--- src/rtl/ram_write_buffer.sv ---
// ram_write_buffer: buffers byte/halfword/word RAM writes and drains them to a 32-bit SRAM with fixed wait states
module ram_write_buffer #(
    parameter int DEPTH       = 4,
    parameter int ADDR_W      = 16,
    parameter int WAIT_STATES = 1
) (
    input  logic              clk,
    input  logic              reset_n,
    input  logic [1:0]        wr_sig_write,
    input  logic [31:0]       wr_address,
    input  logic [31:0]       wr_data,
    output logic              wr_is_ready,
    output logic [ADDR_W-1:0] mem_addr,
    output logic [31:0]       mem_wdata,
    output logic [3:0]        mem_be,
    output logic              mem_we,
    output logic              idle,
    output logic              err
);
    localparam int PW = $clog2(DEPTH);
    localparam int CW = PW + 1;

    typedef enum logic {S_IDLE, S_WRITE} state_t;

    state_t            state, state_n;
    logic [PW-1:0]     wp, rp, rp_sel;
    logic [CW-1:0]     count, count_n;
    logic [3:0]        wcnt, wcnt_n;
    logic [ADDR_W-1:0] q_addr [DEPTH];
    logic [31:0]       q_wdata [DEPTH];
    logic [3:0]        q_be [DEPTH];
    logic              accept, bad, push, pop, load, bypass;
    logic [ADDR_W-1:0] in_addr, ld_addr;
    logic [31:0]       in_wdata, ld_wdata;
    logic [3:0]        in_be, ld_be;

    // validate the request and steer it onto byte lanes
    always_comb begin
        accept   = (wr_sig_write != 2'd0) && wr_is_ready;
        bad      = (wr_sig_write == 2'd2 && wr_address[0]) ||
                   (wr_sig_write == 2'd3 && wr_address[1:0] != 2'd0) ||
                   ((wr_address >> (ADDR_W + 2)) != 32'd0);
        push     = accept && !bad;
        in_addr  = wr_address[ADDR_W+1:2];
        in_wdata = wr_sig_write == 2'd1 ? {4{wr_data[7:0]}} :
                   wr_sig_write == 2'd2 ? {2{wr_data[15:0]}} : wr_data;
        in_be    = wr_sig_write == 2'd1 ? 4'b0001 << wr_address[1:0] :
                   wr_sig_write == 2'd2 ? (wr_address[1] ? 4'b1100 : 4'b0011) : 4'b1111;
    end

    // drain FSM; a same-cycle push into a one-entry FIFO is bypassed so back-to-back writes keep going
    always_comb begin
        state_n = state;
        wcnt_n  = wcnt;
        pop     = 1'b0;
        load    = 1'b0;
        if (state == S_IDLE) begin
            if (count != '0) begin
                load    = 1'b1;
                wcnt_n  = 4'd0;
                state_n = S_WRITE;
            end
        end else if (wcnt == 4'(WAIT_STATES)) begin
            pop    = 1'b1;
            wcnt_n = 4'd0;
            if (count > CW'(1) || push) load = 1'b1;
            else state_n = S_IDLE;
        end else begin
            wcnt_n = wcnt + 4'd1;
        end
        count_n  = count + CW'(push) - CW'(pop);
        rp_sel   = state == S_WRITE ? rp + PW'(1) : rp;
        bypass   = state == S_WRITE && count == CW'(1);
        ld_addr  = bypass ? in_addr : q_addr[rp_sel];
        ld_wdata = bypass ? in_wdata : q_wdata[rp_sel];
        ld_be    = bypass ? in_be : q_be[rp_sel];
    end

    // FIFO storage; contents need no reset because count qualifies them
    always_ff @(posedge clk) begin
        if (push) begin
            q_addr[wp]  <= in_addr;
            q_wdata[wp] <= in_wdata;
            q_be[wp]    <= in_be;
        end
    end

    // state, pointers, status flags and the registered SRAM port
    always_ff @(posedge clk or negedge reset_n) begin
        if (!reset_n) begin
            state       <= S_IDLE;
            wcnt        <= 4'd0;
            count       <= '0;
            wp          <= '0;
            rp          <= '0;
            wr_is_ready <= 1'b1;
            idle        <= 1'b1;
            err         <= 1'b0;
            mem_we      <= 1'b0;
            mem_be      <= 4'd0;
            mem_addr    <= '0;
            mem_wdata   <= 32'd0;
        end else begin
            state       <= state_n;
            wcnt        <= wcnt_n;
            count       <= count_n;
            wp          <= wp + PW'(push);
            rp          <= rp + PW'(pop);
            wr_is_ready <= count_n != CW'(DEPTH);
            idle        <= count_n == '0 && state_n == S_IDLE;
            err         <= err | (accept && bad);
            mem_we      <= state_n == S_WRITE;
            if (load) begin
                mem_addr  <= ld_addr;
                mem_wdata <= ld_wdata;
                mem_be    <= ld_be;
            end else if (state_n == S_IDLE) begin
                mem_be <= 4'd0;
            end
        end
    end
endmodule

--- config.mk ---
export PLATFORM = asap7
export DESIGN_NAME = ram_write_buffer
export DESIGN_NICKNAME = d
export VERILOG_FILES = /design/src/rtl/ram_write_buffer.sv
export SDC_FILE = /design/constraint.sdc
export NUM_CORES = 1
export LEC_CHECK = 0
export ABC_AREA = 1
export BUFFER_PORTS_ARGS = -buffer_cell BUFx2_ASAP7_75t_R
export CELL_PAD_IN_SITES_DETAIL_PLACEMENT = 2
export CELL_PAD_IN_SITES_GLOBAL_PLACEMENT = 2
export CORE_MARGIN = 1.2
export CORE_UTILIZATION = 40
export CORNER = BC
export DETAILED_ROUTE_END_ITERATION = 8
export PLACE_DENSITY = 0.91
export SETUP_SLACK_MARGIN = 15.0
export SYNTH_ARGS = -nofsm -noshare
export SYNTH_HDL_FRONTEND = slang
export SYNTH_SLANG_ARGS = --single-unit
--- constraint.sdc ---
# times in ps, capacitances in fF
create_clock -name clk -period 545 [get_ports clk]
set_input_delay 81.75 -clock clk [delete_from_list [all_inputs] [get_ports clk]]
set_output_delay 81.75 -clock clk [all_outputs]
set_load 5 [all_outputs]
==> results.cfg, run 1 <==
[synthesis]
ys.warnings.count = 1
synthArstFlopShare = 0.244
syn_avg_cell_area_sq_um = 0.133
syn_area_sq_um = 205
synthFlopType = DFFHQNx1
netlist_instances = 1536
yosysSeqAreaShare = 0.421
ys_ff_latch = 275
ys_types = 31

[floorplan]
fp.dieH_um = 25.0
ios = 124
row_count = 83
start_util = 0.405
die_w_um = 25.0
core_sq_um = 505
dieArea_sq_um = 626

[grt]
gr-usage-all-layers = 0.0893
grt_max_degree = 69
first_global_vias = 13400
gr-total-overflow = 0
grt_pass1_wl_um = 7230

[clocking]
ctsHoldBuffers = 0
cts_tree = built
cts_num_sinks = 275
htree_num_levels = 1
cts_resized = 0
cts.reportedPaths.clkPinSlew_ps = 14
cts_root_buf = BUFx8
cts_buffers = 17
clock_path_buffers = 3
insertion_delay_ps = 66
cts_setup_buffers = 0

[setup_path]
arrival_ps = 440
end_kind = register
rr_startpoint = state
setup.worst_path.start = state
cp_max_fo = 45
regToRegSetupSlack_ps = 152
worst_r2r_path_depth = 9
critPathKind = register to register
reg2reg_to = mem_addr[4]
critPathRequiredTime_ps = 591
critPathLaunchType = register

[layout]
drive_gt1_frac = 0.223
area_growth_pct = 8.30
nets = 1728
n_antenna_cell = 0

[route]
dr.pass1.iters = 4
drc = 0
wl_per_cell_um = 2.51
routed_wl_um = 4610
antenna_left = 0
vias = 13400
via_per_inst = 7.33
drtIter0Drc = 187

[power]
power.density_nw_per_um2 = 15600
power.leakage_nw = 129
seq_power_share = 0.272
power_frac_comb = 0.561
pwr-share-clk = 0.167
power.internal_mw = 1.95
p_sw_frac = 0.435
ir_worst_vdd_uv = 8240
power.net_switching_mw = 1.50

[timing]
period_minus_slack_ps = 393
slew_violations = 0
min_period_over_period = 0.722
finalSetupTns_ps = 0
max_freq_ghz = 2.54
max_slew_margin = 0.204
hold_viol_final = 0
rsz0062_at_grt = false
fin_ws_ps = 152
skew_ps = 6.27
setup_viol = 0
worstMarginPinSlew_ps = 255

[placed_design]
dp.final_hpwl_um = 3150
port_buffers = 123
place.gp.congestion = 0.549
dpl_worst_slack_ps = 159

[hold_path]
hold_path.class = input pin to async pin

[run]
cap_violations = 0

[run_status]
status = completed
[metal layers]
layer | part of all wire | wire length, um | up-vias | global-route usage
M1 | - | - | 5203 | -
M2 | 0.40 | 1850 | 7651 | 0.204
M3 | 0.50 | 2320 | 508 | 0.192
M4 | 0.075 | 346 | 80 | 0.0234
M5 | 0.020 | 94 | 0 | 0.0124
M6 | 0 | 0 | 0 | 0
M7 | 0 | 0 | - | 0
[worst max-delay path by stage]
stage,endpoint,depth (start not counted)
3_3_place_gp,q_wdata[0][11],11
3_5_place_dp,q_wdata[0][14],11
6_report,mem_addr[4],9
2_1_floorplan,wr_is_ready,10
5_1_grt,mem_addr[4],9
4_1_cts,mem_addr[9],9
[through the flow]
stage | instance area (sq um) | instances | utilization | hold WS (ps) | power, mW
after global routing | 221 | 1835 | 0.439 | 26.4 | 3.58
after global placement | 215 | 1806 | 0.426 | 35.0 | 2.88
after floorplan | 207 | 1602 | - | 34.0 | 2.57
after CTS | 221 | 1835 | 0.439 | 26.6 | 3.47
final | 221 | 1835 | 0.439 | 27.2 | 3.45
after detailed placement | 215 | 1806 | 0.426 | 35.3 | 2.90
[cell usage after synthesis, types with 2 or more instances]
| cell type | n | area share |
|---|---|---|
| DFFHQNx1 | 208 | 0.30 |
| NAND2x1 | 189 | 0.081 |
| AO21x1 | 178 | 0.076 |
| NOR2x1 | 168 | 0.072 |
| INVx1 | 123 | 0.026 |
| AOI21x1 | 112 | 0.064 |
| OA21x2 | 105 | 0.052 |
| OAI21x1 | 101 | 0.058 |
| AND2x2 | 68 | 0.029 |
| DFFASRHQNx1 | 67 | 0.12 |
| BUFx2 | 64 | 0.023 |
| AOI211x1 | 48 | 0.041 |
| BUFx3 | 31 | 0.013 |
| AND3x1 | 20 | 0.0086 |
| OAI22x1 | 8 | 0.0057 |
| BUFx4f | 7 | 0.0040 |
| XOR2x2 | 7 | 0.0055 |
| NAND2x2 | 6 | 0.0043 |
| BUFx6f | 4 | 0.0029 |
| INVx2 | 4 | 0.0011 |
| NAND3x1 | 4 | 0.0031 |
| NOR2x2 | 3 | 0.0021 |
| AO32x1 | 2 | 0.0011 |
| NOR3x1 | 2 | 0.0016 |
[critical path, stage by stage (launching register included)]
cell and delay [ps]:
DFFASRHQNx1 62, NOR2x1 28, NOR2x2 44, INVx2 88, BUFx6f 48, AO21x1 27, AOI21x1 11, NOR2x1 10
AO21x1 21, OAI21x1 10
[sequential cells by signal, summed over array words and instances, names as in the netlist, 2 cells and up]
name	cells
q_wdata	128
q_addr	64
mem_wdata	32
mem_addr	16
q_be	16
mem_be	4
wcnt	4
count	3
rp	2
wp	2
[logic make-up (layout without fill, tap and decap cells)]
group / after synthesis / in the layout / synth area share
AOI/OAI and AO/OA: 556 / 556 / 0.299
xor gates and xnor gates: 8 / 8 / 0.00627
adders and majority gates: 1 / 1 / 0.000998
buffers and inverters: 234 / 301 / 0.0707
DFF: 275 / 275 / 0.421
other: 1 / 67 / 0.000214
and+or+nand+nor: 461 / 461 / 0.202
[final cells by class]
class,count,area (sq um)
tie,67,2.93
clock buffer,24,5.61
fill,3071,283
timing repair buffer,144,11.6
sequential,275,86.1
tap,166,4.84
clock inverter,5,0.758
inverter,128,5.72
multi-input combinational,1026,104
[power groups by stage]
stage	Combinational (mW)	Clock, mW	Sequential (mW)
global placement	1.92	0	0.964
floorplan	1.62	0	0.958
finish	1.94	0.575	0.939
global route	2.04	0.602	0.943
detailed placement	1.94	0	0.966
CTS	1.95	0.580	0.941
[cells in the final DEF, fill, tap and decap left out, types with 2 or more instances in the layout]
cell type	netlist	layout
NAND3x1	4	4
OAI21x1	101	101
XOR2x2	7	7
DFFASRHQNx1	67	67
NOR3x1	2	2
OA21x2	105	105
NAND2x1	189	189
AOI211x1	48	48
TIEHIx1	1	67
NOR2x2	3	4
NAND2x2	6	6
AOI21x1	112	112
BUFx3	31	8
AO32x1	2	2
AND3x1	20	20
BUFx2	64	128
NOR2x1	168	167
BUFx6f	4	13
DFFHQNx1	208	208
INVx1	123	121
AND2x2	68	68
BUFx8	0	3
INVx2	4	6
INVx3	1	4
AO21x1	178	178
BUFx16f	0	14
OAI22x1	8	8
Power figures use the tool's default switching activity.
==> run 2, diff against run 1 <==
ABC_AREA = 0   (was 1)
clock period = 375 ps   (was 545 ps; I/O delays follow)
==> run 2 against run 1 <==
Compared with the run above: cell area fell by 3.1%; total power rose by 27%; synthesized cell count fell by 5.6%; worst hold slack got worse by 17 ps; global-route usage rose by 0.41 points; critical path depth did not move; cell count fell by 4.6%; sequential power rose by 46%; clock-buffer cell count fell by 1; core utilization rose by 0.53 points; register-to-register slack got worse by 100 ps.
==> results.cfg, run 2 <==
[route]
drc = 0
wl_m2_um = 1970
dr_wl_m3_um = 2380
vias = 13500
wl_per_cell_um = 2.74
routed_wl_um = 4800
antenna_left = 0
via_per_inst = 7.74
drtIter0Drc = 237
dr.pass1.iters = 4
wl_m4_um = 343

[timing]
max_slew_margin = 0.370
max_freq_ghz = 3.05
period_minus_slack_ps = 328
rsz0062_at_grt = false
min_period_over_period = 0.875
finalSetupTns_ps = 0
skew_ps = 6.04
worstMarginPinSlew_ps = 202
slew_violations = 0
setup_viol = 0
hold_viol_final = 0

[synthesis]
ys_types = 36
synth_top_area_frac = 0.309
ys_ff_latch = 275
synth_most_common_cell = NAND2x1
yosys.area.top_type = DFFHQNx1
synthTopCellsByCount = NAND2x1 (246), OA21x2 (217), DFFHQNx1 (208), AND2x2 (109), BUFx2 (91)
ys.warnings.count = 1
netlist_instances = 1450
synthArstFlopShare = 0.244
syn_area_sq_um = 197
synth.area.top_cells = DFFHQNx1 (31%), DFFASRHQNx1 (13%), OA21x2 (11%), NAND2x1 (11%), AND2x2 (4.9%)
synthFlopType = DFFHQNx1
yosysSeqAreaShare = 0.438
syn_avg_cell_area_sq_um = 0.136

[floorplan]
dieArea_sq_um = 604
die_w_um = 24.6
core_sq_um = 483
row_count = 81
start_util = 0.407
fp.dieH_um = 24.6
ios = 124

[layout]
largest-register = q_wdata
drive_gt1_frac = 0.388
reg_top3 = q_wdata (128), q_addr (64), mem_wdata (32)
final_util = 0.444
final_common_cell = NAND2x1
layout_common_cells = NAND2x1 (246), OA21x2 (217), DFFHQNx1 (208)
area_growth_pct = 9.15
largest_register_ffs = 128
ff_latch_area_sq_um = 86.1
n_antenna_cell = 0
n_fill_cell = 2891
nets = 1648
postLayoutCellArea_sq_um = 215
multiInputGateArea_sq_um = 98.0

[hold_path]
worstHoldStart = wr_address[15]
hold_depth = 2
hold_end = q_addr[1][13]
hold_path.class = input pin to register

[setup_path]
reg2reg_to = wr_is_ready
critPathRequiredTime_ps = 427
rr_startpoint = state
critPathLaunchType = register
slowest_delay_ps = 65
cp_slowest_cell = DFFASRHQNx1
path_cells = INVx1 -> AND5x1 -> OA21x2 -> NOR2x1 -> NOR2x1 -> FAx1 -> INVx1 -> OR5x1 -> OA21x2
arrival_ps = 380
critPathKind = register to register
end_kind = register
regToRegSetupSlack_ps = 47
worst_r2r_path_depth = 9
critPathTopFamily = simple AND/OR/NAND/NOR gates
path_buf_inv = 2
cp_max_fo = 11

[clocking]
ctsHoldBuffers = 0
cts_resized = 0
clock_path_buffers = 3
cts_buffers = 16
cts.reportedPaths.clkPinSlew_ps = 15
cts_tree = built
insertion_delay_ps = 66
cts_num_sinks = 275
cts_root_buf = BUFx8
htree_num_levels = 1
cts_setup_buffers = 0

[power]
seq_power_share = 0.312
ir_worst_vdd_uv = 8850
power.leakage_nw = 140
power.net_switching_mw = 1.74
p_sw_frac = 0.397
pwr-share-clk = 0.198
power.density_nw_per_um2 = 20400
power.internal_mw = 2.64
power_mw = 4.38
power_frac_comb = 0.490

[placed_design]
port_buffers = 123
dp.final_hpwl_um = 3270
place.gp.congestion = 0.553
place_area_sq_um = 208

[grt]
grt_max_degree = 71
first_global_vias = 13200
gr-total-overflow = 0
grt_pass1_wl_um = 7410
gr-usage-all-layers = 0.0934

[run_status]
status = completed

[run]
cap_violations = 0
-- run 2: cell count changes after synthesis, sizes merged, moves of 43 or more --
cell   change
NAND2     +52
NOR2     -154
AOI21     -71
OR2       +43
AO21     -117
OA21     +112
OAI21     -75
-- run 2: cell families after synthesis --
group	after synthesis	synth area share
adder cells (fa/ha/maj)	1	0.00104
XOR/XNOR	10	0.00816
buffers and inverters	197	0.0636
flip-flops	275	0.438
AO/OA/AOI/OAI	448	0.257
other	1	0.000223
AND/OR/NAND/NOR	518	0.233
-- run 2: layer usage --
metal / track usage / vias up
M7: 0 / -
M6: 0 / 0
M5: 0.0159 / 2
M4: 0.0168 / 112
M3: 0.196 / 576
M2: 0.225 / 7806
M1: - / 5053
-- run 2: worst reg2reg max path: cells and delay by family (launching register included) --
kind / cells / stage delay, ps
fa+ha+maj: 1 / 44
compound gates: 2 / 42
flops: 1 / 65
buf+inv: 2 / 65
simple gates: 4 / 101
-- run 2: power by group through the flow --
| stage | combinational, mW | sequential, mW | clock, mW |
|---|---|---|---|
| final | 2.15 | 1.37 | 0.867 |
| after global routing | 2.24 | 1.37 | 0.903 |
| after CTS | 2.16 | 1.37 | 0.872 |
| after detailed placement | 2.15 | 1.40 | 0 |
| after global placement | 2.13 | 1.40 | 0 |
| after floorplan | 1.77 | 1.38 | 0 |
-- run 2: through the flow --
step                cells  setup slack, ps  hold WS [ps]
floorplan            1516             99.7          30.5
global placement     1723             57.4          44.5
detailed placement   1723             47.2          44.6
CTS                  1751             48.4          7.80
global route         1751             35.0          7.66
finish               1751             46.8          10.4
-- run 2: layout make-up --
| class | count | area share |
|---|---|---|
| multi-input cells | 977 | 0.457 |
| flip-flops and latches | 275 | 0.401 |
| repair buffers | 156 | 0.0574 |
| clock buffers | 23 | 0.0283 |
| well taps | 162 | 0.0220 |
| inverters | 86 | 0.0175 |
| tie cells | 67 | 0.0137 |
| clock inverters | 5 | 0.00313 |
-- run 2: worst max path at each step --
stage	from	slack [ps]	endpoint	cells after the start
6_report	state	47	wr_is_ready	9
5_1_grt	state	35	wr_is_ready	9
4_1_cts	state	48	wr_is_ready	9
3_5_place_dp	wr_sig_write[0]	47	wr_is_ready	10
3_3_place_gp	wr_sig_write[0]	57	wr_is_ready	10
2_1_floorplan	wr_address[19]	100	wr_is_ready	10
